Note: the PDK is modified. The flow below ran on IHP SG13G2 with a modified .lib file, in which the cells' delays, pin capacitances and power were randomly rescaled. The results are therefore not those of the original IHP SG13G2. The other PDK files (.lef, .gds, wire RC) are unchanged.

<file path="src/rtl/axis_hdr_pkg.sv">
// rtl/axis_hdr_pkg.sv - shared types and keep-vector helpers for the header inserter
package axis_hdr_pkg;

    typedef enum logic [1:0] {
        IDLE,
        BODY,
        TAIL
    } state_t;

    // Widest keep vector the helpers handle (512-bit data bus)
    localparam int KEEP_MAX = 64;

    typedef logic [KEEP_MAX-1:0] keep_max_t;

    // n upper-aligned ones within a w-bit keep vector
    function automatic keep_max_t keep_top(input int n, input int w);
        keep_max_t r;
        r = '0;
        for (int i = 0; i < KEEP_MAX; i++) begin
            if ((i < w) && (i >= w - n)) begin
                r[i] = 1'b1;
            end
        end
        return r;
    endfunction

    // Number of consecutive ones from the top bit of a w-bit keep vector
    function automatic int lead_ones(input keep_max_t keep, input int w);
        int   cnt;
        logic run;
        cnt = 0;
        run = 1'b1;
        for (int i = KEEP_MAX - 1; i >= 0; i--) begin
            if (i < w) begin
                if (run && keep[i]) begin
                    cnt++;
                end else begin
                    run = 1'b0;
                end
            end
        end
        return cnt;
    endfunction

endpackage

</file>
<file path="src/rtl/axi_stream_insert_header_q_if.sv">
// rtl/axi_stream_insert_header_q_if.sv - payload, header and egress stream bundle
interface axi_stream_insert_header_q_if #(
    parameter int DATA_WD      = 32,
    parameter int DATA_BYTE_WD = DATA_WD / 8,
    parameter int BYTE_CNT_WD  = $clog2(DATA_BYTE_WD) + 1
);
    logic                    valid_in;
    logic [DATA_WD-1:0]      data_in;
    logic [DATA_BYTE_WD-1:0] keep_in;
    logic                    last_in;
    logic                    ready_in;

    logic                    valid_insert;
    logic [DATA_WD-1:0]      data_insert;
    logic [BYTE_CNT_WD-1:0]  byte_insert_cnt;
    logic                    ready_insert;

    logic                    valid_out;
    logic [DATA_WD-1:0]      data_out;
    logic [DATA_BYTE_WD-1:0] keep_out;
    logic                    last_out;
    logic                    ready_out;

    // Inserter view
    modport slave (
        input  valid_in, data_in, keep_in, last_in,
        output ready_in,
        input  valid_insert, data_insert, byte_insert_cnt,
        output ready_insert,
        output valid_out, data_out, keep_out, last_out,
        input  ready_out
    );

    // Source / sink view
    modport master (
        output valid_in, data_in, keep_in, last_in,
        input  ready_in,
        output valid_insert, data_insert, byte_insert_cnt,
        input  ready_insert,
        input  valid_out, data_out, keep_out, last_out,
        output ready_out
    );
endinterface

</file>
<file path="src/rtl/hdr_fifo.sv">
// rtl/hdr_fifo.sv - synchronous header queue with full/empty flags
module hdr_fifo #(
    parameter int WIDTH = 35,
    parameter int DEPTH = 4
) (
    input  logic             clk,
    input  logic             rst,
    input  logic             push,
    input  logic [WIDTH-1:0] wdata,
    input  logic             pop,
    output logic [WIDTH-1:0] rdata,
    output logic             full,
    output logic             empty
);
    localparam int AW = $clog2(DEPTH);

    logic [WIDTH-1:0] mem_q [DEPTH];
    logic [WIDTH-1:0] mem_d [DEPTH];
    logic [AW:0]      wr_ptr_q, wr_ptr_d;
    logic [AW:0]      rd_ptr_q, rd_ptr_d;
    logic             do_push, do_pop;

    // Extra pointer bit distinguishes full from empty when the indices match
    assign empty   = (wr_ptr_q == rd_ptr_q);
    assign full    = (wr_ptr_q[AW] != rd_ptr_q[AW]) && (wr_ptr_q[AW-1:0] == rd_ptr_q[AW-1:0]);
    assign do_push = push && !full;
    assign do_pop  = pop && !empty;
    assign rdata   = mem_q[rd_ptr_q[AW-1:0]];

    // Next pointers and storage write
    always_comb begin
        mem_d    = mem_q;
        wr_ptr_d = wr_ptr_q;
        rd_ptr_d = rd_ptr_q;
        if (do_push) begin
            mem_d[wr_ptr_q[AW-1:0]] = wdata;
            wr_ptr_d = wr_ptr_q + 1'b1;
        end
        if (do_pop) begin
            rd_ptr_d = rd_ptr_q + 1'b1;
        end
    end

    // Pointer and storage registers; storage needs no reset
    always_ff @(posedge clk) begin
        mem_q <= mem_d;
        if (rst) begin
            wr_ptr_q <= '0;
            rd_ptr_q <= '0;
        end else begin
            wr_ptr_q <= wr_ptr_d;
            rd_ptr_q <= rd_ptr_d;
        end
    end
endmodule

</file>
<file path="src/rtl/axi_stream_insert_header_q.sv">
// rtl/axi_stream_insert_header_q.sv - prepends a queued 0..W byte header to each packet
module axi_stream_insert_header_q
    import axis_hdr_pkg::*;
#(
    parameter int DATA_WD      = 32,
    parameter int DATA_BYTE_WD = DATA_WD / 8,
    parameter int BYTE_CNT_WD  = $clog2(DATA_BYTE_WD) + 1,
    parameter int HDR_DEPTH    = 4
) (
    input  logic                          clk,
    input  logic                          rst,
    axi_stream_insert_header_q_if.slave   bus
);
    localparam int FIFO_WD = DATA_WD + BYTE_CNT_WD;
    localparam logic [BYTE_CNT_WD:0] W_EXT = (BYTE_CNT_WD + 1)'(DATA_BYTE_WD);

    logic                    fifo_full, fifo_empty, fifo_pop, fifo_push;
    logic [FIFO_WD-1:0]      fifo_rdata;
    logic [DATA_WD-1:0]      head_data;
    logic [BYTE_CNT_WD-1:0]  head_cnt;

    state_t                  state_q, state_d;
    logic [BYTE_CNT_WD-1:0]  h_q, h_d;
    logic [DATA_WD-1:0]      res_q, res_d;
    logic [BYTE_CNT_WD-1:0]  tail_n_q, tail_n_d;
    logic                    valid_out_q, valid_out_d;
    logic [DATA_WD-1:0]      data_out_q, data_out_d;
    logic [DATA_BYTE_WD-1:0] keep_out_q, keep_out_d;
    logic                    last_out_q, last_out_d;

    logic                    adv, accept, ready_in_c, ready_insert_c;
    logic [BYTE_CNT_WD-1:0]  h_cur, lead_cnt;
    logic [BYTE_CNT_WD:0]    sum_hl;
    logic [DATA_WD-1:0]      prev_beat, body_beat, tail_beat;
    logic                    beat_emit, beat_last;
    logic [DATA_WD-1:0]      beat_raw;
    logic [DATA_BYTE_WD-1:0] beat_keep;

    assign fifo_push = bus.valid_insert && ready_insert_c;
    assign {head_cnt, head_data} = fifo_rdata;

    hdr_fifo #(
        .WIDTH(FIFO_WD),
        .DEPTH(HDR_DEPTH)
    ) u_hdr_fifo (
        .clk   (clk),
        .rst   (rst),
        .push  (fifo_push),
        .wdata ({bus.byte_insert_cnt, bus.data_insert}),
        .pop   (fifo_pop),
        .rdata (fifo_rdata),
        .full  (fifo_full),
        .empty (fifo_empty)
    );

    // The output register can take a new beat when empty or being drained
    assign adv      = !valid_out_q || bus.ready_out;
    assign accept   = bus.valid_in && ready_in_c;
    assign fifo_pop = accept && (state_q == IDLE);

    // At packet start the header comes straight from the queue head
    assign h_cur     = (state_q == IDLE) ? head_cnt : h_q;
    assign prev_beat = (state_q == IDLE) ? head_data : res_q;

    // Byte shifter: low H bytes of the previous word followed by top W-H bytes of the new one
    assign body_beat = DATA_WD'({prev_beat, bus.data_in} >> {h_cur, 3'b000});
    assign tail_beat = DATA_WD'({res_q, {DATA_WD{1'b0}}} >> {h_q, 3'b000});

    assign lead_cnt = BYTE_CNT_WD'(lead_ones(keep_max_t'(bus.keep_in), DATA_BYTE_WD));
    assign sum_hl   = {1'b0, h_cur} + {1'b0, lead_cnt};

    assign ready_insert_c = !rst && !fifo_full;

    // Payload acceptance depends on state and output-stage room
    always_comb begin
        ready_in_c = 1'b0;
        if (!rst) begin
            case (state_q)
                IDLE:    ready_in_c = adv && !fifo_empty;
                BODY:    ready_in_c = adv;
                default: ready_in_c = 1'b0;
            endcase
        end
    end

    // Next state, residual capture and output beat assembly
    always_comb begin
        state_d     = state_q;
        h_d         = h_q;
        res_d       = res_q;
        tail_n_d    = tail_n_q;
        valid_out_d = valid_out_q;
        data_out_d  = data_out_q;
        keep_out_d  = keep_out_q;
        last_out_d  = last_out_q;
        beat_emit   = 1'b0;
        beat_raw    = body_beat;
        beat_keep   = '1;
        beat_last   = 1'b0;

        if (adv) begin
            valid_out_d = 1'b0;
            case (state_q)
                IDLE, BODY: begin
                    if (accept) begin
                        beat_emit = 1'b1;
                        h_d       = h_cur;
                        res_d     = bus.data_in;
                        state_d   = BODY;
                        if (bus.last_in) begin
                            if (sum_hl <= W_EXT) begin
                                beat_keep = DATA_BYTE_WD'(keep_top(int'(sum_hl), DATA_BYTE_WD));
                                beat_last = 1'b1;
                                state_d   = IDLE;
                            end else begin
                                // Leftover bytes spill into one extra beat
                                tail_n_d = BYTE_CNT_WD'(sum_hl - W_EXT);
                                state_d  = TAIL;
                            end
                        end
                    end
                end
                TAIL: begin
                    beat_emit = 1'b1;
                    beat_raw  = tail_beat;
                    beat_keep = DATA_BYTE_WD'(keep_top(int'(tail_n_q), DATA_BYTE_WD));
                    beat_last = 1'b1;
                    state_d   = IDLE;
                end
                default: state_d = IDLE;
            endcase
        end

        // Invalid byte lanes are forced to zero
        if (beat_emit) begin
            valid_out_d = 1'b1;
            keep_out_d  = beat_keep;
            last_out_d  = beat_last;
            for (int b = 0; b < DATA_BYTE_WD; b++) begin
                data_out_d[8*b +: 8] = beat_keep[b] ? beat_raw[8*b +: 8] : 8'h00;
            end
        end
    end

    // State, residual and output stage registers
    always_ff @(posedge clk) begin
        if (rst) begin
            state_q     <= IDLE;
            h_q         <= '0;
            res_q       <= '0;
            tail_n_q    <= '0;
            valid_out_q <= 1'b0;
            data_out_q  <= '0;
            keep_out_q  <= '0;
            last_out_q  <= 1'b0;
        end else begin
            state_q     <= state_d;
            h_q         <= h_d;
            res_q       <= res_d;
            tail_n_q    <= tail_n_d;
            valid_out_q <= valid_out_d;
            data_out_q  <= data_out_d;
            keep_out_q  <= keep_out_d;
            last_out_q  <= last_out_d;
        end
    end

    assign bus.ready_in     = ready_in_c;
    assign bus.ready_insert = ready_insert_c;
    assign bus.valid_out    = valid_out_q;
    assign bus.data_out     = data_out_q;
    assign bus.keep_out     = keep_out_q;
    assign bus.last_out     = last_out_q;
endmodule

</file>
<file path="src/flat_wrapper.sv">
// flat-port wrapper written by rule: the top's interface ports become plain ports
module axi_stream_insert_header_q_flat import axis_hdr_pkg::*;
#(
    parameter int DATA_WD      = 32,
    parameter int DATA_BYTE_WD = DATA_WD / 8,
    parameter int BYTE_CNT_WD  = $clog2(DATA_BYTE_WD) + 1,
    parameter int HDR_DEPTH    = 4
)
  (clk, rst, bus_valid_in, bus_data_in, bus_keep_in, bus_last_in, bus_ready_in, bus_valid_insert, bus_data_insert, bus_byte_insert_cnt, bus_ready_insert, bus_valid_out, bus_data_out, bus_keep_out, bus_last_out, bus_ready_out);
  axi_stream_insert_header_q_if #(.DATA_WD(DATA_WD), .DATA_BYTE_WD(DATA_BYTE_WD), .BYTE_CNT_WD(BYTE_CNT_WD)) bus_i ();
  input  logic clk;
  input  logic rst;
  input wire logic [$bits(bus_i.valid_in)-1:0] bus_valid_in;
  input wire logic [$bits(bus_i.data_in)-1:0] bus_data_in;
  input wire logic [$bits(bus_i.keep_in)-1:0] bus_keep_in;
  input wire logic [$bits(bus_i.last_in)-1:0] bus_last_in;
  output wire logic [$bits(bus_i.ready_in)-1:0] bus_ready_in;
  input wire logic [$bits(bus_i.valid_insert)-1:0] bus_valid_insert;
  input wire logic [$bits(bus_i.data_insert)-1:0] bus_data_insert;
  input wire logic [$bits(bus_i.byte_insert_cnt)-1:0] bus_byte_insert_cnt;
  output wire logic [$bits(bus_i.ready_insert)-1:0] bus_ready_insert;
  output wire logic [$bits(bus_i.valid_out)-1:0] bus_valid_out;
  output wire logic [$bits(bus_i.data_out)-1:0] bus_data_out;
  output wire logic [$bits(bus_i.keep_out)-1:0] bus_keep_out;
  output wire logic [$bits(bus_i.last_out)-1:0] bus_last_out;
  input wire logic [$bits(bus_i.ready_out)-1:0] bus_ready_out;
  assign bus_i.valid_in = bus_valid_in;
  assign bus_i.data_in = bus_data_in;
  assign bus_i.keep_in = bus_keep_in;
  assign bus_i.last_in = bus_last_in;
  assign bus_ready_in = bus_i.ready_in;
  assign bus_i.valid_insert = bus_valid_insert;
  assign bus_i.data_insert = bus_data_insert;
  assign bus_i.byte_insert_cnt = bus_byte_insert_cnt;
  assign bus_ready_insert = bus_i.ready_insert;
  assign bus_valid_out = bus_i.valid_out;
  assign bus_data_out = bus_i.data_out;
  assign bus_keep_out = bus_i.keep_out;
  assign bus_last_out = bus_i.last_out;
  assign bus_i.ready_out = bus_ready_out;
  axi_stream_insert_header_q #(.DATA_WD(DATA_WD), .DATA_BYTE_WD(DATA_BYTE_WD), .BYTE_CNT_WD(BYTE_CNT_WD), .HDR_DEPTH(HDR_DEPTH)) u_core (.clk(clk), .rst(rst), .bus(bus_i));
endmodule
</file>
<file path="config.mk">
export PLATFORM = ihp-sg13g2
export DESIGN_NAME = axi_stream_insert_header_q_flat
export DESIGN_NICKNAME = d
export VERILOG_FILES = /design/src/rtl/axis_hdr_pkg.sv /design/src/rtl/axi_stream_insert_header_q_if.sv /design/src/rtl/hdr_fifo.sv /design/src/rtl/axi_stream_insert_header_q.sv /design/src/flat_wrapper.sv
export SDC_FILE = /design/constraint.sdc
export NUM_CORES = 1
export LEC_CHECK = 0
export BUFFER_PORTS_ARGS = -buffer_cell sg13g2_buf_4
export CORE_UTILIZATION = 60
export DETAILED_ROUTE_END_ITERATION = 7
export GPL_ROUTABILITY_DRIVEN = 0
export LIB_FILES = /design/modified/sg13g2_stdcell_typ_1p20V_25C.lib
export PLACE_DENSITY = 0.82
export SLEW_MARGIN = 10
export SYNTH_ARGS = -nofsm -noshare
export SYNTH_HDL_FRONTEND = slang
export SYNTH_SLANG_ARGS = --single-unit
</file>
<file path="constraint.sdc">
create_clock -name clk -period 3.2 [get_ports clk]
set_input_delay 0.96 -clock clk [delete_from_list [all_inputs] [get_ports clk]]
set_output_delay 0.96 -clock clk [all_outputs]
set_load 0.005 [all_outputs]
</file>
<file path="ihp-sg13g2_excerpts/config.mk">
# Excerpt of ihp-sg13g2/config.mk
# The design's config.mk overrides what is set with ?=.
export DONT_USE_CELLS += \
sg13g2_lgcp_1 \
sg13g2_sighold \
sg13g2_slgcp_1 \
sg13g2_dfrbp_2
export IO_PLACER_V ?= Metal2
export IO_PLACER_H ?= Metal3
export CORE_MARGIN ?= 17.5
export PLACE_DENSITY ?= 0.65
export MIN_ROUTING_LAYER    ?= Metal2
export MAX_ROUTING_LAYER    ?= Metal5
</file>
<file path="ihp-sg13g2_excerpts/tech.lef">
# Excerpt of ihp-sg13g2/lef/sg13g2_tech.lef
LAYER Metal1
  TYPE ROUTING ;
  DIRECTION HORIZONTAL ;
  PITCH 0.42 ;
  WIDTH 0.16 ;
END Metal1
LAYER Metal2
  TYPE ROUTING ;
  DIRECTION VERTICAL ;
  PITCH 0.48 ;
  WIDTH 0.20 ;
END Metal2
LAYER Metal3
  TYPE ROUTING ;
  DIRECTION HORIZONTAL ;
  PITCH 0.42 ;
  WIDTH 0.20 ;
END Metal3
LAYER Metal4
  TYPE ROUTING ;
  DIRECTION VERTICAL ;
  PITCH 0.48 ;
  WIDTH 0.20 ;
END Metal4
LAYER Metal5
  TYPE ROUTING ;
  DIRECTION HORIZONTAL ;
  PITCH 0.42 ;
  WIDTH 0.20 ;
END Metal5
# Excerpt of ihp-sg13g2/lef/sg13g2_stdcell.lef
SITE CoreSite
  CLASS CORE ;
  SIZE 0.48 BY 3.78 ;
END CoreSite
</file>
<file path="ihp-sg13g2_excerpts/setRC.tcl">
# Excerpt of ihp-sg13g2/setRC.tcl
# kohm/um and pF/um, for estimates until the routed wires are extracted.
set_layer_rc -layer Metal2 -resistance 2.53519E-03 -capacitance 1.69121E-04
set_layer_rc -layer Metal3 -resistance 1.54329E-03 -capacitance 1.82832E-04
set_layer_rc -layer Metal4 -resistance 6.31424E-04 -capacitance 1.66454E-04
set_layer_rc -layer Metal5 -resistance 6.84051E-04 -capacitance 8.57431E-05
set_wire_rc -signal -resistance 2.07259E-03 -capacitance 1.73072E-04
set_wire_rc -clock -resistance 2.48603E-03 -capacitance 1.44812E-04
</file>
<file path="ihp-sg13g2_excerpts/modified/cells.lib">
/* Modified .lib (not the original IHP SG13G2 values) */
/* An excerpt, not the whole library; the values are the modified ones that the flow read. Cells:
   for some kinds of gate, the type with the most total area after synthesis (run 1). It also covers
   part of the worst setup path after synthesis (run 1). Some of that path's arcs have their delay
   table, with only the index points near the path's slews and loads. Where several tables fit an
   arc's edges, the slowest sets its delay; tables that set no delay on this path are left out. The
   other tables are samples, cut to their first index points. Other cells, attributes and tables are
   omitted. */
/* /design/modified/sg13g2_stdcell_typ_1p20V_25C.lib (modified) */
library (sg13g2_stdcell_typ_1p20V_25C) {
  delay_model : table_lookup;
  capacitive_load_unit (1,pf);
  leakage_power_unit : "1pW";
  time_unit : "1ns";
  voltage_unit : "1V";
  nom_voltage : 1.2;
  power_lut_template (POWER_7x7ds1) {
    variable_1 : input_transition_time;
    variable_2 : total_output_net_capacitance;
  }
  lu_table_template (TIMING_DELAY_7x7ds1) {
    variable_1 : input_net_transition;
    variable_2 : total_output_net_capacitance;
  }
  power_lut_template (passive_POWER_7x1ds1) {
    variable_1 : input_transition_time;
  }
  cell (sg13g2_a21o_1) {
    area : 12.7008;
    pin (X) {
      direction : "output";
      function : "((A1*A2)+B1)";
      max_capacitance : 0.3;
      timing () {
        related_pin : "A2";
        timing_sense : positive_unate;
        timing_type : combinational;
        when : "!B1";
        cell_rise (TIMING_DELAY_7x7ds1) {
          index_1 ("0.174, 0.3294, 0.6408");
          index_2 ("0.001, 0.0234");
          values ( \
            "0.236004, 0.3557", \
            "0.296758, 0.419724", \
            "0.385244, 0.51675" \
          );
        }
      }
    }
    pin (A1) {
      direction : "input";
      capacitance : 0.00250017;
    }
    pin (A2) {
      direction : "input";
      capacitance : 0.00258275;
    }
    pin (B1) {
      direction : "input";
      capacitance : 0.0024211;
    }
  }
  cell (sg13g2_a221oi_1) {
    area : 14.5152;
    cell_leakage_power : 181.534;
    pin (Y) {
      direction : "output";
      function : "!((A1*A2)+(B1*B2)+C1)";
      max_capacitance : 0.3;
    }
    pin (A1) {
      direction : "input";
      capacitance : 0.00272923;
    }
    pin (A2) {
      direction : "input";
      capacitance : 0.00276227;
    }
    pin (B1) {
      direction : "input";
      capacitance : 0.00269057;
    }
    pin (B2) {
      direction : "input";
      capacitance : 0.00277894;
    }
    pin (C1) {
      direction : "input";
      capacitance : 0.00262743;
    }
  }
  cell (sg13g2_and2_1) {
    area : 9.072;
    cell_leakage_power : 213.296;
    pin (X) {
      direction : "output";
      function : "(A*B)";
      max_capacitance : 0.3;
      timing () {
        related_pin : "A";
        timing_sense : positive_unate;
        timing_type : combinational;
        cell_rise (TIMING_DELAY_7x7ds1) {
          index_1 ("0.0186, 0.0966, 0.174");
          index_2 ("0.001, 0.0234, 0.039");
          values ( \
            "0.0636456, 0.129679, 0.171634", \
            "0.0945477, 0.161515, 0.203397", \
            "0.114827, 0.182587, 0.224686" \
          );
        }
      }
    }
    pin (A) {
      direction : "input";
      capacitance : 0.00287309;
    }
    pin (B) {
      direction : "input";
      capacitance : 0.00286582;
    }
  }
  cell (sg13g2_buf_1) {
    area : 7.2576;
    pin (X) {
      direction : "output";
      function : "A";
      max_capacitance : 0.3;
      timing () {
        related_pin : "A";
        timing_sense : positive_unate;
        timing_type : combinational;
        cell_fall (TIMING_DELAY_7x7ds1) {
          index_1 ("0.0186, 0.0966");
          index_2 ("0.0234, 0.039");
          values ( \
            "0.155363, 0.205595", \
            "0.204676, 0.255002" \
          );
        }
      }
    }
    pin (A) {
      direction : "input";
      capacitance : 0.00264817;
    }
  }
  cell (sg13g2_buf_8) {
    area : 23.5872;
    cell_leakage_power : 810.447;
    pin (X) {
      direction : "output";
      function : "A";
      max_capacitance : 2.4;
    }
    pin (A) {
      direction : "input";
      capacitance : 0.010022;
    }
  }
  cell (sg13g2_dfrbpq_1) {
    area : 48.9888;
    cell_leakage_power : 745.353;
    pin (Q) {
      direction : "output";
      function : "IQ";
      max_capacitance : 0.3;
      timing () {
        related_pin : "CLK";
        timing_sense : non_unate;
        timing_type : rising_edge;
        cell_rise (TIMING_DELAY_7x7ds1) {
          index_1 ("0.0186, 0.0966");
          index_2 ("0.001, 0.0234");
          values ( \
            "0.176633, 0.250358", \
            "0.219088, 0.293463" \
          );
        }
      }
    }
    pin (CLK) {
      direction : "input";
      capacitance : 0.00296356;
      internal_power () {
        rise_power (passive_POWER_7x1ds1) {
          index_1 ("0.0186, 0.0966");
          values ( \
            "0.0173435, 0.016737" \
          );
        }
      }
    }
    pin (D) {
      direction : "input";
      capacitance : 0.00151899;
    }
    pin (RESET_B) {
      direction : "input";
      capacitance : 0.00544273;
    }
    ff (IQ,IQN) {
      clear : "RESET_B'";
      clocked_on : "CLK";
      next_state : "D";
    }
  }
  cell (sg13g2_inv_1) {
    area : 5.4432;
    cell_leakage_power : 97.0249;
    pin (Y) {
      direction : "output";
      function : "!(A)";
      max_capacitance : 0.3;
      timing () {
        related_pin : "A";
        timing_sense : negative_unate;
        timing_type : combinational;
        cell_rise (TIMING_DELAY_7x7ds1) {
          index_1 ("0.0186, 0.0966");
          index_2 ("0.001, 0.0234");
          values ( \
            "0.0240607, 0.0993294", \
            "0.0466051, 0.149033" \
          );
        }
      }
    }
    pin (A) {
      direction : "input";
      capacitance : 0.00306817;
    }
  }
  cell (sg13g2_mux2_1) {
    area : 18.144;
    cell_leakage_power : 192.144;
    pin (X) {
      direction : "output";
      function : "(!S*A0)+(S*A1)";
      max_capacitance : 0.3;
      timing () {
        related_pin : "A0";
        timing_sense : positive_unate;
        timing_type : combinational;
        cell_rise (TIMING_DELAY_7x7ds1) {
          index_1 ("0.0186, 0.0966, 0.174");
          index_2 ("0.001, 0.0234, 0.039");
          values ( \
            "0.133751, 0.25331, 0.32846", \
            "0.193875, 0.313996, 0.38931", \
            "0.234789, 0.356422, 0.431978" \
          );
        }
      }
      internal_power () {
        related_pin : "S";
        rise_power (POWER_7x7ds1) {
          index_1 ("0.0186, 0.0966, 0.174");
          index_2 ("0.001, 0.0234, 0.039");
          values ( \
            "0.0125259, 0.0130512, 0.0130891", \
            "0.0123999, 0.0128985, 0.0129791", \
            "0.0123568, 0.0127577, 0.0128427" \
          );
        }
      }
    }
    pin (A0) {
      direction : "input";
      capacitance : 0.00358691;
    }
    pin (A1) {
      direction : "input";
      capacitance : 0.00372115;
    }
    pin (S) {
      direction : "input";
      capacitance : 0.0065149;
    }
  }
  cell (sg13g2_nand2_1) {
    area : 7.2576;
    cell_leakage_power : 95.8698;
    pin (Y) {
      direction : "output";
      function : "!(A*B)";
      max_capacitance : 0.3;
      timing () {
        related_pin : "B";
        timing_sense : negative_unate;
        timing_type : combinational;
        cell_fall (TIMING_DELAY_7x7ds1) {
          index_1 ("0.0186, 0.0966");
          index_2 ("0.001, 0.0234");
          values ( \
            "0.0434755, 0.158937", \
            "0.0740211, 0.204674" \
          );
        }
      }
      internal_power () {
        related_pin : "B";
        rise_power (POWER_7x7ds1) {
          index_1 ("0.0186, 0.0966, 0.174");
          index_2 ("0.001, 0.0234");
          values ( \
            "0.00189897, 0.0020426", \
            "0.00175046, 0.00191008", \
            "0.00186371, 0.00185004" \
          );
        }
      }
    }
    pin (A) {
      direction : "input";
      capacitance : 0.00268391;
    }
    pin (B) {
      direction : "input";
      capacitance : 0.00276965;
    }
  }
  cell (sg13g2_nor2_1) {
    area : 7.2576;
    cell_leakage_power : 73.8019;
    pin (Y) {
      direction : "output";
      function : "!(A+B)";
      max_capacitance : 0.3;
    }
    pin (A) {
      direction : "input";
      capacitance : 0.00389207;
    }
    pin (B) {
      direction : "input";
      capacitance : 0.0037364;
    }
  }
  cell (sg13g2_nor2b_1) {
    area : 9.072;
    pin (Y) {
      direction : "output";
      function : "!(A+!B_N)";
      max_capacitance : 0.3;
      timing () {
        related_pin : "A";
        timing_sense : negative_unate;
        timing_type : combinational;
        cell_fall (TIMING_DELAY_7x7ds1) {
          index_1 ("0.0186, 0.0966");
          index_2 ("0.001, 0.0234, 0.039, 0.0648");
          values ( \
            "0.0258006, 0.0869807, 0.127689, 0.194884", \
            "0.0508335, 0.14135, 0.185594, 0.25419" \
          );
        }
      }
    }
    pin (A) {
      direction : "input";
      capacitance : 0.00374205;
    }
    pin (B_N) {
      direction : "input";
      capacitance : 0.00290039;
    }
  }
  cell (sg13g2_o21ai_1) {
    area : 9.072;
    cell_leakage_power : 94.98;
    pin (Y) {
      direction : "output";
      function : "!((A1+A2)*B1)";
      max_capacitance : 0.3;
      timing () {
        related_pin : "A1";
        timing_sense : negative_unate;
        timing_type : combinational;
        cell_rise (TIMING_DELAY_7x7ds1) {
          index_1 ("0.0186, 0.0966, 0.174, 0.3294");
          index_2 ("0.001, 0.0234, 0.039");
          values ( \
            "0.0741941, 0.248226, 0.367392", \
            "0.105837, 0.284196, 0.403676", \
            "0.126411, 0.314979, 0.434897", \
            "0.1556, 0.371318, 0.496271" \
          );
        }
      }
    }
    pin (A1) {
      direction : "input";
      capacitance : 0.00343898;
    }
    pin (A2) {
      direction : "input";
      capacitance : 0.00340741;
    }
    pin (B1) {
      direction : "input";
      capacitance : 0.00327382;
    }
  }
  cell (sg13g2_or2_1) {
    area : 9.072;
    cell_leakage_power : 133.278;
    pin (X) {
      direction : "output";
      function : "(A+B)";
      max_capacitance : 0.3;
      timing () {
        related_pin : "B";
        timing_sense : positive_unate;
        timing_type : combinational;
        cell_fall (TIMING_DELAY_7x7ds1) {
          index_1 ("0.0186, 0.0966");
          index_2 ("0.001, 0.0234, 0.039");
          values ( \
            "0.10494, 0.18397, 0.227714", \
            "0.143932, 0.224018, 0.268158" \
          );
        }
      }
    }
    pin (A) {
      direction : "input";
      capacitance : 0.00237;
    }
    pin (B) {
      direction : "input";
      capacitance : 0.00220524;
    }
  }
  cell (sg13g2_tiehi) {
    area : 7.2576;
    cell_leakage_power : 59.2274;
    pin (L_HI) {
      direction : "output";
      function : "1";
    }
  }
  cell (sg13g2_xor2_1) {
    area : 14.5152;
    cell_leakage_power : 188.513;
    pin (X) {
      direction : "output";
      function : "(A^B)";
      max_capacitance : 0.3;
      timing () {
        related_pin : "A";
        timing_sense : non_unate;
        timing_type : combinational;
        cell_rise (TIMING_DELAY_7x7ds1) {
          index_1 ("0.0186, 0.0966, 0.174");
          index_2 ("0.001, 0.0234, 0.039");
          values ( \
            "0.0974855, 0.316507, 0.466515", \
            "0.144984, 0.371453, 0.521949", \
            "0.174051, 0.417706, 0.569461" \
          );
        }
      }
    }
    pin (A) {
      direction : "input";
      capacitance : 0.00649216;
    }
    pin (B) {
      direction : "input";
      capacitance : 0.00580324;
    }
  }
}
</file>
Results with the modified .lib:
## Word-level counts from Yosys, hierarchy flattened

Cells that the tools add are included.
Widths: inputs -> output; s select.

- Output and inout port bits: 40
- Logic and storage cells: 119
- Bits in registers: 224
- Input bits: 77

- Reductions and logical operators: 23
- Bitwise logic cells: 3
- Order comparisons: 12
- Mux-type cells: 50
- $add $sub $neg: 9
- Equality and inequality tests: 6
- Shifts and indexed selects: 2

Operators with widths:

| cell | count |
|---|---|
| $bwmux 140 | 1 |
| $ge 3x32->1 const A | 4 |
| $shr 64x6->32 | 2 |
| $mux 35 | 3 |
| $mux 32 | 3 |
| $bmux 35 s2 | 1 |
| $demux 35 s2 | 1 |
| $ge 1x32->1 const A | 2 |
| $ge 2x32->1 const A | 2 |
| $mux 8 | 4 |
| $mux 1 | 21 |
| $mux 4 | 4 |
| $logic_and 1x1->1 | 12 |
| $mux 3 | 4 |
| $mux 2 | 4 |
| $pmux 4 s2 | 1 |
| $add 3x1->3 const B | 2 |
| $add 3x2->3 const B | 2 |
| $ge 3x3->1 const B | 2 |
| $not 2->3 | 2 |
| $pmux 1 s2 | 3 |
| $reduce_and 5->1 | 1 |
| $sub 3x4->5 const A | 1 |
| $add 3x3->4 | 1 |
| 19 further kinds | 22 |

## Depth between registers and ports, before layout

Gate-level depths: netlist (run 1).

- Word-level depth: 17
- Depth in mapped cells: 13
- Mapped depth without buffers: 8

## Modules after synthesis

From an unflattened synthesis (run 1), not the netlist that was laid out.

- Cells, all modules: 1252
- Area, all modules: 24599.9 um2

Modules (own cells, without submodules):

| module | cells an instance | instances | area an instance (um2) | seq. area each (um2) |
|---|---|---|---|---|
| axi_stream_insert_header_q | 868 | 1 | 12583.1 | 3821.1 |
| hdr_fifo | 384 | 1 | 12016.8 | 7152.4 |

## Least setup slack after synthesis (run 1)

No wires, ideal clock.

- Kind: input-to-reg
- Start: input bus_ready_out
- End: register u_core.data_out_q[0] (netlist: u_core.bus.data_out[0])
- Library setup time: 0.154 ns
- Setup slack: 0.557 ns
- Path buffers: 2
- Data required time: 3.046 ns
- Arrival time: 2.488 ns
- Stages on the path: 8
- Path through: nor2b_1 -> nor3_1 -> buf_1 -> a21o_1 -> nand2_1 -> or2_1 -> buf_1 -> o21ai_1

- Longest elaborated chain between the ends: 9
- Elaborated cells between the ends (all ways): 13
- Those cells by class: 10 x mux; 3 x reduce/logical

RTL lines:

| item | line | text |
|---|---|---|
| from (decl) | flat_wrapper.sv:26 | `input wire logic [$bits(bus_i.ready_out)-1:0] bus_ready_out;` |
| $logic_or 1x1->1 (*) | axi_stream_insert_header_q.sv:57 | `assign adv = !valid_out_q \|\| bus.ready_out;` |
| $logic_and 1x1->1 | axi_stream_insert_header_q.sv:79 | `IDLE: ready_in_c = adv && !fifo_empty;` |
| $pmux 1 s2 | axi_stream_insert_header_q.sv:78 | `case (state_q)` |
| $mux 1 | axi_stream_insert_header_q.sv:77 | `if (!rst) begin` |
| $logic_and 1x1->1 | axi_stream_insert_header_q.sv:58 | `assign accept = bus.valid_in && ready_in_c;` |
| $mux 4 | axi_stream_insert_header_q.sv:105 | `if (accept) begin` |
| $pmux 4 s2 | axi_stream_insert_header_q.sv:103 | `case (state_q)` |
| $mux 4 | axi_stream_insert_header_q.sv:101 | `if (adv) begin` |
| $mux 8 | axi_stream_insert_header_q.sv:140 | `data_out_d[8*b +: 8] = beat_keep[b] ? beat_raw[8*b +: 8] : 8'h00;` |
| to (signal assigned) | axi_stream_insert_header_q.sv:162 | `data_out_q <= data_out_d;` |
| to (decl) | axi_stream_insert_header_q.sv:27 | `logic [DATA_WD-1:0] data_out_q, data_out_d;` |

Mark *: on every way between the ends. The rest lies on a longest branch, timed or not.
A chain may end at the register's enable or synchronous reset.

## Worst setup path after layout (run 1)

- Start: register u_core.u_hdr_fifo.rd_ptr_q[1]
- End: register u_core.res_q[21]

- Longest elaborated chain between the ends: 7

RTL lines:

| item | line | text |
|---|---|---|
| from (decl) | hdr_fifo.sv:20 | `logic [AW:0] rd_ptr_q, rd_ptr_d;` |
| from (signal assigned) | hdr_fifo.sv:52 | `rd_ptr_q <= rd_ptr_d;` |
| $eq 3x3->1 | hdr_fifo.sv:24 | `assign empty = (wr_ptr_q == rd_ptr_q);` |
| $logic_not 1->1 | axi_stream_insert_header_q.sv:79 |  |
| $logic_and 1x1->1 | axi_stream_insert_header_q.sv:79 |  |
| $pmux 1 s2 | axi_stream_insert_header_q.sv:78 |  |
| $mux 1 | axi_stream_insert_header_q.sv:77 |  |
| $logic_and 1x1->1 | axi_stream_insert_header_q.sv:58 |  |
| $reduce_and 3->1 (no line) | -- |  |
| to (signal assigned) | axi_stream_insert_header_q.sv:159 | `res_q <= res_d;` |
| to (decl) | axi_stream_insert_header_q.sv:24 | `logic [DATA_WD-1:0] res_q, res_d;` |

No other way between the ends.

## Cells and area after synthesis (run 1), for the excerpt's cell types

Cells by type:

| cell | count | area (um2) |
|---|---|---|
| dfrbpq_1 | 224 | 10973.5 |
| mux2_1 | 255 | 4626.7 |
| nand2_1 | 117 | 849.1 |
| a221oi_1 | 49 | 711.2 |
| buf_8 | 15 | 353.8 |
| a21o_1 | 27 | 342.9 |
| o21ai_1 | 36 | 326.6 |
| nor2_1 | 44 | 319.3 |
| buf_1 | 38 | 275.8 |
| and2_1 | 16 | 145.2 |
| xor2_1 | 8 | 116.1 |
| nor2b_1 | 11 | 99.8 |
| inv_1 | 5 | 27.2 |
| or2_1 | 2 | 18.1 |
| tiehi | 1 | 7.3 |
| types not in the excerpt (24) | 227 | 4071.1 |
| total | 1075 | 23263.9 |

## Worst setup path after synthesis (run 1), arc by arc

No wires, ideal clock.

- Kind: input-to-reg
- Arrival at the input port: 0.9600 ns

Arc by arc:

| cell | arc | edges | input transition (ns) | fanout | output load (pF) | cell delay (ns) |
|---|---|---|---|---|---|---|
| nor2b_1 | A -> Y | rise -> fall | 0.0000 | 6 | 0.0236 | 0.0746 |
| nor3_1 | C -> Y | fall -> rise | 0.1002 | 5 | 0.0241 | 0.3457 |
| buf_1 | A -> X | rise -> rise | 0.3925 | 10 | 0.0317 | 0.3387 |
| a21o_1 | A2 -> X | rise -> rise | 0.2011 | 1 | 0.0029 | 0.2567 |
| nand2_1 | B -> Y | rise -> fall | 0.0520 | 2 | 0.0050 | 0.0781 |
| or2_1 | B -> X | fall -> fall | 0.0754 | 1 | 0.0026 | 0.1391 |
| buf_1 | A -> X | fall -> fall | 0.0355 | 8 | 0.0268 | 0.1768 |
| o21ai_1 | A1 -> Y | fall -> rise | 0.1295 | 1 | 0.0015 | 0.1187 |

- Arrival time: 2.4885 ns
- Data required time: 3.0456 ns
- Setup slack: 0.5572 ns

Results with the modified .lib:
==> results.md, run 1 <==
- H-tree levels: 2
- Post-layout instance area: 0.0281 mm²
- IO Pins: 117
- CTS tree: built
- Number of inserted diodes: 0
- Clock transition at path regs: 0.04 ns
- Worst r2r src: u_core.u_hdr_fifo.rd_ptr_q[1]
- Initial antenna violation count: 0
- Clock root buffer: buf_8
- TritonCTS buffer count: 33
- Area Growth Syn to Fin: 20.9%
- CP required: 3.52 ns
- DRT Pass-1 Iters: 5
- WP data arrival: 3.36 ns
- Critical path class: reg2reg
- Pwr Total: 11.7 mW
- Max-slew headroom: 75.2%
- Fin. Hold Viols: 0
- P_leak: 886 nW
- Power Dens Cells: 415 mW/mm²
- Number of warnings issued by yosys: 1
- FP Rows: 51
- Clk_skew: 0.0172 ns
- Clock Sinks: 224
- Most frequent cells in the layout: mux2_1 (255), dfrbpq_1 (224), tiehi (224), buf_4 (132), nand2_1 (116)
- Worst-case reg-to-reg path depth: 10
- Netlist Area Pre-Place: 0.0233 mm²
- Flop-to-flop setup slack: 0.17 ns
- Remaining global-route overflow: 0
- Final #Nets: 1,583
- Placed cell area: 0.0267 mm²
- Startpoint Class: register
- IO buf count: 116
- Crit path time final: 3.03 ns
- Tcrit/Tclk final: 94.8%
- CP max stage cell: nor4_2
- Starting Density: 61.5%
- Post CTS Setup Buffer Count: 0
- Max cap viols: 0
- Cts repair resizes: 0
- Remaining DRCs: 0
- Hold_buf cts: 0
- RR Endpoint: u_core.res_q[21]
- Die W: 232 µm
- Vias: 9,871
- Fmax: 330 MHz
- Largest stage delay, worst path: 0.38 ns
- Critical path peak fanout: 8
- Final core utilization: 74.3%
- Setup TNS: 0 ns
- 1st-iter DRT viols: 671
- Worst-path cell chain: buf_4, xor2_1, nor4_2, nor4_2, buf_2, buf_2, buf_1, buf_1, nand2_1, a21oi_1
- Vias in the first global route: 10,100
- Sequential area share after synthesis: 47.2%
- Largest net degree at the start of global routing: 9
- Worst slew pin tran: 0.623 ns
- RSZ-0062 raised after global routing: no
- Share of cells above drive strength 1: 15.2%
- CORE AREA: 0.0378 mm²
- Final setup viols: 0
- Height of the die: 232 µm
- Post-DP HPWL: 39.7 mm
- Post-synthesis cell count: 1,075
- Max-slew violations: 0
- Yosys reg bits: 224
- Clock latency on the worst-skew pair: 0.50 ns
- Status: completed
- Max VDD drop: 6.86 mV
- Synth cell types: 39
- Worst setup path endpoint: u_core.res_q[21]
- Routed len/inst: 33.2 µm
- Max-fanout violation count: 0
- Post-Route WL: 50.0 mm
- Tapcell count: 0
- Worst Setup SP: u_core.u_hdr_fifo.rd_ptr_q[1]
- First-pass GRT wire length: 75.5 mm
- Hold crit path type: reg2reg
- Max clock buf depth: 3
- Most common cell after layout, fill and taps aside: mux2_1
- Tot GR Track Use: 12.1%
- Synthesized area per cell: 21.6 µm²
- Final ANT Viol Nets: 0
- Via-to-Cell Ratio: 6.56
- Setup crit end kind: register
- Die ar.: 0.0538 mm²
power by group:
part	internal [mW]	switching, mW
combinational	1.25	0.871
sequential	6.78	0.195
clock	1.73	0.849
how the worst min path moves through the flow:
stage | slack, ns | to | startpoint | depth (start not counted)
6_report | 0.34 | u_core.bus.data_out[2] | u_core.bus.data_out[2] | 2
5_1_grt | 0.37 | u_core.bus.data_out[17] | u_core.bus.data_out[17] | 2
2_1_floorplan | 0.31 | u_core.bus.data_out[16] | u_core.bus.data_out[16] | 2
3_5_place_dp | 0.33 | u_core.bus.data_out[2] | u_core.bus.data_out[2] | 2
3_3_place_gp | 0.33 | u_core.bus.data_out[20] | u_core.bus.data_out[20] | 2
4_1_cts | 0.34 | u_core.bus.data_out[2] | u_core.bus.data_out[2] | 2
final cells by class:
cell class	count	area, µm²
inverters	5	27.2
multi-input cells	751	11000
repair buffers	267	3140
clock buffers	33	1390
flip-flops and latches	224	11000
fillers	1522	9730
tie cells	224	1630
sequential cells by signal (all words and copies together), names as in the netlist:
name,cells
u_core.u_hdr_fifo.mem_q,140
u_core.bus.data_out,32
u_core.res_q,32
u_core.bus.keep_out,4
u_core.h_q,3
u_core.tail_n_q,3
u_core.u_hdr_fifo.rd_ptr_q,3
u_core.u_hdr_fifo.wr_ptr_q,3
u_core.state_q,2
u_core.bus.last_out,1
u_core.bus.valid_out,1
through the flow:
step / setup WS [ns] / std cells / hold slack (ns)
floorplan: 0.557 / 1298 / 0.314
global placement: 0.0210 / 1470 / 0.327
detailed placement: 0.0399 / 1471 / 0.329
CTS: 0.0360 / 1504 / 0.344
global route: 0.00290 / 1504 / 0.371
finish: 0.165 / 1504 / 0.341
kinds of logic (layout without fill, tap and decap cells):
kind of cell	after synthesis	in the layout	synth area share, %
AOI/OAI and AO/OA	171	171	8.45
xor gates and xnor gates	13	13	0.811
buffers and inverters	99	305	5.78
DFF	224	224	47.2
muxes	307	307	28.2
other	1	224	0.0312
and+or+nand+nor	260	260	9.51
Yosys cell counts (all sizes together):
| library cell | number | share of area [%] |
|---|---|---|
| a22oi | 10 | 0.47 |
| dfrbpq | 224 | 47 |
| or2 | 2 | 0.078 |
| tiehi | 1 | 0.031 |
| and4 | 1 | 0.062 |
| nor2 | 49 | 1.6 |
| or4 | 1 | 0.062 |
| buf | 94 | 5.7 |
| nand2b | 5 | 0.19 |
| and3 | 1 | 0.055 |
| mux2 | 257 | 20 |
| nand3 | 4 | 0.16 |
| a221oi | 49 | 3.1 |
| nand3b | 10 | 0.55 |
| nor2b | 12 | 0.48 |
| nor3 | 23 | 0.99 |
| xnor2 | 5 | 0.31 |
| o21ai | 36 | 1.4 |
| mux4 | 50 | 8.2 |
| xor2 | 8 | 0.50 |
| a21o | 27 | 1.5 |
| a21oi | 49 | 2.1 |
| nand2 | 117 | 3.7 |
| and2 | 17 | 0.67 |
| inv | 5 | 0.12 |
| or3 | 1 | 0.062 |
| nand4 | 4 | 0.19 |
| nor4 | 13 | 0.70 |
metal layers:
metal	part of all wire [%]	track usage [%]	routed length, µm	vias to the layer above
Metal3	42	18.2	21200	461
Metal2	52	31.0	25800	4524
Metal5	0.31	0	156	-
Metal4	5.8	0.648	2910	23
Metal1	-	-	-	4863
worst max-delay path, delay by kind of cell (launching register included):
family          cells  cell delay [ns]
compound gates      1             0.17
xor+xnor            1             0.32
buf+inv             5             1.37
flops               1             0.32
simple gates        3             0.67
No activity file was read; power rests on OpenSTA's default activity.
==> inputs of run 2 (changes only) <==
--- a/config.mk
+++ b/config.mk
@@ -10,6 +10,7 @@
 export DETAILED_ROUTE_END_ITERATION = 7
 export GPL_ROUTABILITY_DRIVEN = 0
 export LIB_FILES = /design/modified/sg13g2_stdcell_typ_1p20V_25C.lib
+export MAX_ROUTING_LAYER = Metal4
 export PLACE_DENSITY = 0.82
 export SLEW_MARGIN = 10
 export SYNTH_ARGS = -nofsm -noshare
Results with the modified .lib:
==> run 2 against run 1 <==
Effect of this change:
- maximum frequency grew 0.31%
- flip-flop and latch count is the same
- sequential power is essentially flat
- register-to-register slack is essentially flat
- clock skew shrank 0.0017 ns
- clock power is essentially flat
- clock-buffer cell count is the same
- critical endpoint unchanged
==> results.md, run 2 (synthesis results as in run 1) <==
- Status: completed
- Number of inserted diodes: 0 (unchanged)
- Min-Delay Startpoint: u_core.bus.data_out[2]
- Clock transition at path regs: 0.04 ns (about the same)
- CTS tree: built
- Max cap viols: 0 (unchanged)
- Final WS setup: 0.175 ns (+0.00948 ns)
- WP data arrival: 3.34 ns (-0.02 ns)
- Worst slew pin tran: 0.608 ns (-0.0154 ns)
- Power Dens Cells: 415 mW/mm² (about the same)
- Post-Route WL: 50.0 mm (about the same)
- CORE AREA: 0.0378 mm² (unchanged)
- Clock power frac: 22.1% (about the same)
- Via-to-Cell Ratio: 6.52 (-0.71%)
- Setup TNS: 0 ns (unchanged)
- Post-DP HPWL: 39.7 mm (unchanged)
- DRT Pass-1 Iters: 4 (-1)
- Clk_skew: 0.0155 ns (-0.00174 ns)
- Setup crit end kind: register
- Int Power: 9.76 mW (about the same)
- Final setup viols: 0 (unchanged)
- Crit path time final: 3.03 ns (-0.00948 ns)
- Most common cell after layout, fill and taps aside: mux2_1
- RSZ-0062 raised after global routing: no
- Max FFs per register: 140 (unchanged)
- Max-slew violations: 0 (unchanged)
- IO buf count: 116 (unchanged)
- Tcrit/Tclk final: 94.5% (-0.30 points)
- P_leak: 886 nW (unchanged)
- Remaining global-route overflow: 0 (unchanged)
- Largest Register: u_core.u_hdr_fifo.mem_q
- Switching share of power: 16.4% (+0.030 points)
- Clock latency on the worst-skew pair: 0.50 ns (about the same)
- Filler cells: 1,522 (unchanged)
- Max clock buf depth: 3 (unchanged)
- Largest stage delay, worst path: 0.38 ns (about the same)
- Worst r2r src: u_core.u_hdr_fifo.rd_ptr_q[1]
- Area of the multi-input gates: 0.0110 mm² (unchanged)
- Most frequent cells in the layout: mux2_1 (255), dfrbpq_1 (224), tiehi (224), buf_4 (132), nand2_1 (116)
- Post CTS Setup Buffer Count: 0 (unchanged)
- Worst Setup SP: u_core.u_hdr_fifo.rd_ptr_q[1]
- CP max stage cell: nor4_2
- Max VDD drop: 6.87 mV (about the same)
- Sequential Power Share: 59.7% (about the same)
- Clock Sinks: 224 (unchanged)
- Height of the die: 232 µm (unchanged)
- TritonCTS buffer count: 33 (unchanged)
- FP Rows: 51 (unchanged)
- Area Growth Syn to Fin: 20.9% (unchanged)
- IO Pins: 117 (unchanged)
- Max-slew headroom: 75.8% (+0.61 points)
- Routed len/inst: 33.2 µm (about the same)
- Startpoint Class: register
- Clock root buffer: buf_8
- Place WS: 0.0399 ns (unchanged)
- Hold crit path type: reg2reg
- CP required: 3.52 ns (about the same)
- Logic pwr share: 18.2% (about the same)
- Largest net degree at the start of global routing: 9 (unchanged)
- First-pass GRT wire length: 75.8 mm (+0.36%)
- H-tree levels: 2 (unchanged)
- Critical path peak fanout: 8 (unchanged)
- Critical path class: reg2reg
- Net Sw Power: 1.92 mW (+0.22%)
- Share of cells above drive strength 1: 15.2% (unchanged)
- Vias in the first global route: 10,200 (+0.46%)
- Worst-path cell chain: buf_4, xor2_1, nor4_2, nor4_2, buf_2, buf_2, buf_1, buf_1, nand2_1, a21oi_1
- Vias: 9,801 (-0.71%)
- Fin. Hold Viols: 0 (unchanged)
- Cts repair resizes: 0 (unchanged)
- Hold_buf cts: 0 (unchanged)
- Starting Density: 61.5% (unchanged)
- Fmax: 331 MHz (+0.31%)
- Die W: 232 µm (unchanged)
- Tapcell count: 0 (unchanged)
- Initial antenna violation count: 0 (unchanged)
- Final #Nets: 1,583 (unchanged)
- Die ar.: 0.0538 mm² (unchanged)
- Remaining DRCs: 0 (unchanged)
- Max-fanout violation count: 0 (unchanged)
- 1st-iter DRT viols: 608 (-9.4%)
- Tot GR Track Use: 16.8% (+4.7 points)
- Final ANT Viol Nets: 0 (unchanged)
- Reg area: 0.0110 mm² (unchanged)
-- run 2: cell counts in the layout (fill, tap and decap cells not counted) --
No cell type changed its count.
-- run 2: worst paths after layout --
| kind | slack [ns] | endpoint | cells past startpoint |
|---|---|---|---|
| max | 0.17 | u_core.res_q[21] | 10 |
| min reg2reg | 0.34 | u_core.bus.data_out[2] | 2 |
| min | 0.34 | u_core.bus.data_out[2] | 2 |
| max reg2reg | 0.17 | u_core.res_q[21] | 10 |
-- run 2: layer usage --
layer	global-route usage (%)	wire (µm)
Metal2	30.9	25600
Metal3	18.2	21300
Metal4	0.770	3050
Metal5	-	0
-- run 2: through the flow --
stage / total power, mW / util [%] / instances / instance area, µm² / hold slack [ns]
floorplan: 8.61 / - / 1298 / 24900 / 0.314
global placement: 9.07 / 70.5 / 1470 / 26700 / 0.327
CTS: 11.6 / 74.2 / 1504 / 28100 / 0.344
global route: 11.9 / 74.3 / 1504 / 28100 / 0.371
finish: 11.7 / 74.3 / 1504 / 28100 / 0.341
detailed placement: 9.12 / 70.5 / 1471 / 26700 / 0.329
-- run 2: cell type report --
cell class	count	share of cell area, %
tie cells	224	5.78
repair buffers	267	11.2
flip-flops and latches	224	39.0
inverters	5	0.0968
multi-input cells	751	39.0
clock buffers	33	4.94
-- run 2: critical path: cells and delay by family, from the launching register on --
| kind | cells | cell delay [ns] |
|---|---|---|
| AND/OR/NAND/NOR | 3 | 0.67 |
| AO/OA/AOI/OAI | 1 | 0.18 |
| buffers and inverters | 5 | 1.35 |
| XOR/XNOR | 1 | 0.31 |
| flip-flops | 1 | 0.32 |
-- run 2: power groups by stage --
stage	sequential (mW)	combinational [mW]	clock [mW]
3_5_place_dp	7.05	2.07	0
4_1_cts	6.98	2.08	2.58
3_3_place_gp	7.03	2.04	0
5_1_grt	7.00	2.24	2.68
6_report	6.97	2.12	2.58
2_1_floorplan	6.97	1.64	0
==> inputs of run 3 (changes only) <==
--- a/config.mk
+++ b/config.mk
@@ -5,6 +5,7 @@
 export SDC_FILE = /design/constraint.sdc
 export NUM_CORES = 1
 export LEC_CHECK = 0
+export ABC_AREA = 1
 export BUFFER_PORTS_ARGS = -buffer_cell sg13g2_buf_4
 export CORE_UTILIZATION = 60
 export DETAILED_ROUTE_END_ITERATION = 7
Results with the modified .lib:
==> run 3 against run 2 <==
Effect of this change:
- largest cell class is now multi-input gates
- core utilization grew 0.57 points
- final area grew 4.2%
- global-route usage grew 2.4 points
- largest power group unchanged
- first-iteration DRC count grew 77%
- area after synthesis grew 2.9%
==> results.md, run 3 <==
- Largest Register: u_core.u_hdr_fifo.mem_q
- Post-DP HPWL: 48.1 mm (+21%)
- Initial antenna violation count: 0 (unchanged)
- Number of warnings issued by yosys: 1 (unchanged)
- Max-slew violations: 0 (unchanged)
- RSZ-0062 raised after global routing: no
- Logic pwr share: 16.7% (-1.5 points)
- Clock root buffer: buf_8
- 1st-iter DRT viols: 1,076 (+77%)
- Final ANT Viol Nets: 0 (unchanged)
- Startpoint Class: register
- WP data arrival: 3.35 ns (about the same)
- Largest family of logic cells by synthesized area: simple AND/OR/NAND/NOR gates
- Placed cell area: 0.0279 mm² (+4.5%)
- Final WS setup: 0.200 ns (+0.0254 ns)
- Power Dens Cells: 387 mW/mm² (-6.8%)
- Remaining DRCs: 0 (unchanged)
- Sequential Power Share: 60.6% (+0.9 points)
- Post-Route WL: 58.2 mm (+17%)
- Critical path class: reg2reg
- Final #Nets: 2,352 (+49%)
- Fmax: 333 MHz (+0.85%)
- FP Rows: 52 (+2.0%)
- Max VDD drop: 17.9 mV (+160%)
- Starting Density: 61.1% (-0.34 points)
- Compound-Gate Fraction of Synth Area: 16.5% (+8.0 points)
- IO buf count: 116 (unchanged)
- Clk_skew: 0.0151 ns (-0.000360 ns)
- Via-to-Cell Ratio: 5.96 (-8.6%)
- Sequential area share after synthesis: 45.8% (-1.3 points)
- DRT Pass-1 Iters: 5 (+1)
- Max cap viols: 0 (unchanged)
- Tapcell count: 0 (unchanged)
- Flop-to-flop setup slack: 0.20 ns (+0.03 ns)
- First-pass GRT wire length: 89.2 mm (+18%)
- Synth cell types: 29 (-26%)
- TritonCTS buffer count: 33 (unchanged)
- Clock latency on the worst-skew pair: 0.50 ns (about the same)
- Most common cell after layout, fill and taps aside: nand2_1
- Crit path time final: 3.00 ns (-0.0254 ns)
- Family with the most delay on the worst path: simple AND/OR/NAND/NOR gates
- H-tree levels: 2 (unchanged)
- CTS tree: built
- Net Sw Power: 2.08 mW (+8.5%)
- Max-fanout violation count: 0 (unchanged)
- Area Growth Syn to Fin: 22.5%
- Synthesized area per cell: 13.2 µm² (-39%)
- Post-synthesis cell count: 1,820 (+69%)
- Cell type with the largest total area after synthesis: dfrbpq_1
- Main synth FF type: dfrbpq_1
- Grt peak-use layer: Metal2
- Netlist Area Pre-Place: 0.0239 mm² (+2.9%)
- P_leak: 869 nW (-2.0%)
- Worst slew pin tran: 0.378 ns (-0.230 ns)
- Setup TNS: 0 ns (unchanged)
- Simple-Gate Fraction of Synth Area: 29.2% (+20 points)
- Mux cell area share after synthesis: 0.758% (-27 points)
- Vias: 13,500 (+38%)
- Die ar.: 0.0551 mm² (+2.4%)
- Setup crit end kind: register
- Yosys reg bits: 224 (unchanged)
- Remaining global-route overflow: 0 (unchanged)
- Switching share of power: 18.3% (+1.9 points)
- Max FFs per register: 140 (unchanged)
- Number of inserted diodes: 0 (unchanged)
- Vias in the first global route: 13,200 (+30%)
- Clock power frac: 22.7% (+0.6 points)
- Count leader, synth: nand2_1
- Commonest cells in the netlist: nand2_1 (477), o21ai_1 (286), dfrbpq_1 (224), inv_1 (141), nand3_1 (130)
- Fin. Hold Viols: 0 (unchanged)
- Routed len/inst: 25.6 µm (-23%)
- Post-layout instance area: 0.0293 mm² (+4.2%)
- Clock transition at path regs: 0.04 ns (about the same)
- Worst-path cell chain: nand2_2, nor2_1, nor2_1, nand2_1, nand2_1, buf_8, buf_8, buf_1, buf_2, o21ai_1, nand2_1, nand3_1, nand4_1, nand2_1, nor2_1, a21oi_1, nor2_1
- Largest net degree at the start of global routing: 9 (unchanged)
- Status: completed
- Metal2 GRT Util: 34.0% (+3.0 points)
- Max-slew headroom: 84.9% (+9.2 points)
- CP max stage cell: dfrbpq_1
- Max clock buf depth: 3 (unchanged)
- Int Power: 9.27 mW (-5.0%)
- Top cell type's share of synthesized area: 45.8% (-1.3 points)
- Clock Sinks: 224 (unchanged)
- Tot GR Track Use: 19.1% (+2.4 points)
- Most frequent cells in the layout: nand2_1 (476), o21ai_1 (286), tiehi (224), dfrbpq_1 (223), buf_1 (175)
- Pwr Total: 11.4 mW (-2.8%)
- Synth top area cells: dfrbpq_1 (46%), nand2_1 (14%), o21ai_1 (11%)
- Critical path peak fanout: 8 (unchanged)
- Critical path buffers and inverters: 4 (-1)
- Tcrit/Tclk final: 93.7% (-0.79 points)
- Largest stage delay, worst path: 0.31 ns (-0.07 ns)
- Height of the die: 235 µm (+1.2%)
- Die W: 235 µm (+1.2%)
- Metal3 GRT Util: 21.1% (+2.9 points)
- Final setup viols: 0 (unchanged)
- CP required: 3.55 ns (+0.03 ns)
- Global Route Metal4 Usage: 1.86% (+1.1 points)
- Hold crit path type: reg2reg
- IO Pins: 117 (unchanged)
- Place WS: 0.173 ns (+0.133 ns)
- Share of cells above drive strength 1: 8.75% (-6.5 points)
- XOR/XNOR Fraction of Synth Area: 0.182% (-0.63 points)
- CORE AREA: 0.0392 mm² (+3.5%)
## run 3: cells by family after synthesis
logic type | after synthesis
mux | 10
buf+inv | 272
compound gates | 427
flops | 224
other cells | 1
simple gates | 883
xor+xnor | 3
## run 3: worst paths after layout
kind / start / to / depth (start not counted)
min reg2reg: u_core.u_hdr_fifo.mem_q[80] / u_core.u_hdr_fifo.mem_q[80] / 2
max reg2reg: u_core.u_hdr_fifo.rd_ptr_q[0] / u_core.bus.data_out[5] / 17
min: u_core.u_hdr_fifo.mem_q[80] / u_core.u_hdr_fifo.mem_q[80] / 2
max: u_core.u_hdr_fifo.rd_ptr_q[0] / u_core.bus.data_out[5] / 17
## run 3: worst min-delay path: stages (launching register included)
cell and delay [ns]:
dfrbpq_1 0.20, nand2_1 0.05, o21ai_1 0.05
## run 3: repair_timing
action | 4_1_cts | 5_1_grt
hold endpoints to repair | 0 | 0
hold buffers | 0 | 0
resized for setup | 0 | 3
setup buffers | 0 | 3
endpoints found under the setup margin | 0 | 6
## run 3: stage by stage
step	utilization (%)	std cells	hold slack, ns
2_1_floorplan	-	2043	0.308
3_3_place_gp	71.2	2236	0.319
3_5_place_dp	71.2	2237	0.325
4_1_cts	74.8	2270	0.340
5_1_grt	74.9	2273	0.354
6_report	74.9	2273	0.335
## run 3: layer usage
metal   routed length [µm]  part of all wire [%]  vias up
Metal5                   0                     0        -
Metal3               25000                    43      687
Metal2               27500                    47     6058
Metal1                   -                     -     6795
Metal4                5710                   9.8        0
## run 3: area by class of cell
cell class,instances,area [µm²]
Fill cell,1871,9840
Sequential cell,224,11000
Timing Repair Buffer,323,3370
Inverter,146,804
Clock buffer,33,1390
Tie cell,224,1630
Multi-Input combinational cell,1323,11200
## run 3: power by group through the flow
stage               combinational, mW  clock, mW  sequential, mW
floorplan                        1.20          0            6.91
detailed placement               1.84          0            6.95
global placement                 1.80          0            6.94
CTS                              1.85       2.59            6.88
finish                           1.90       2.58            6.88
global route                     2.06       2.69            6.90
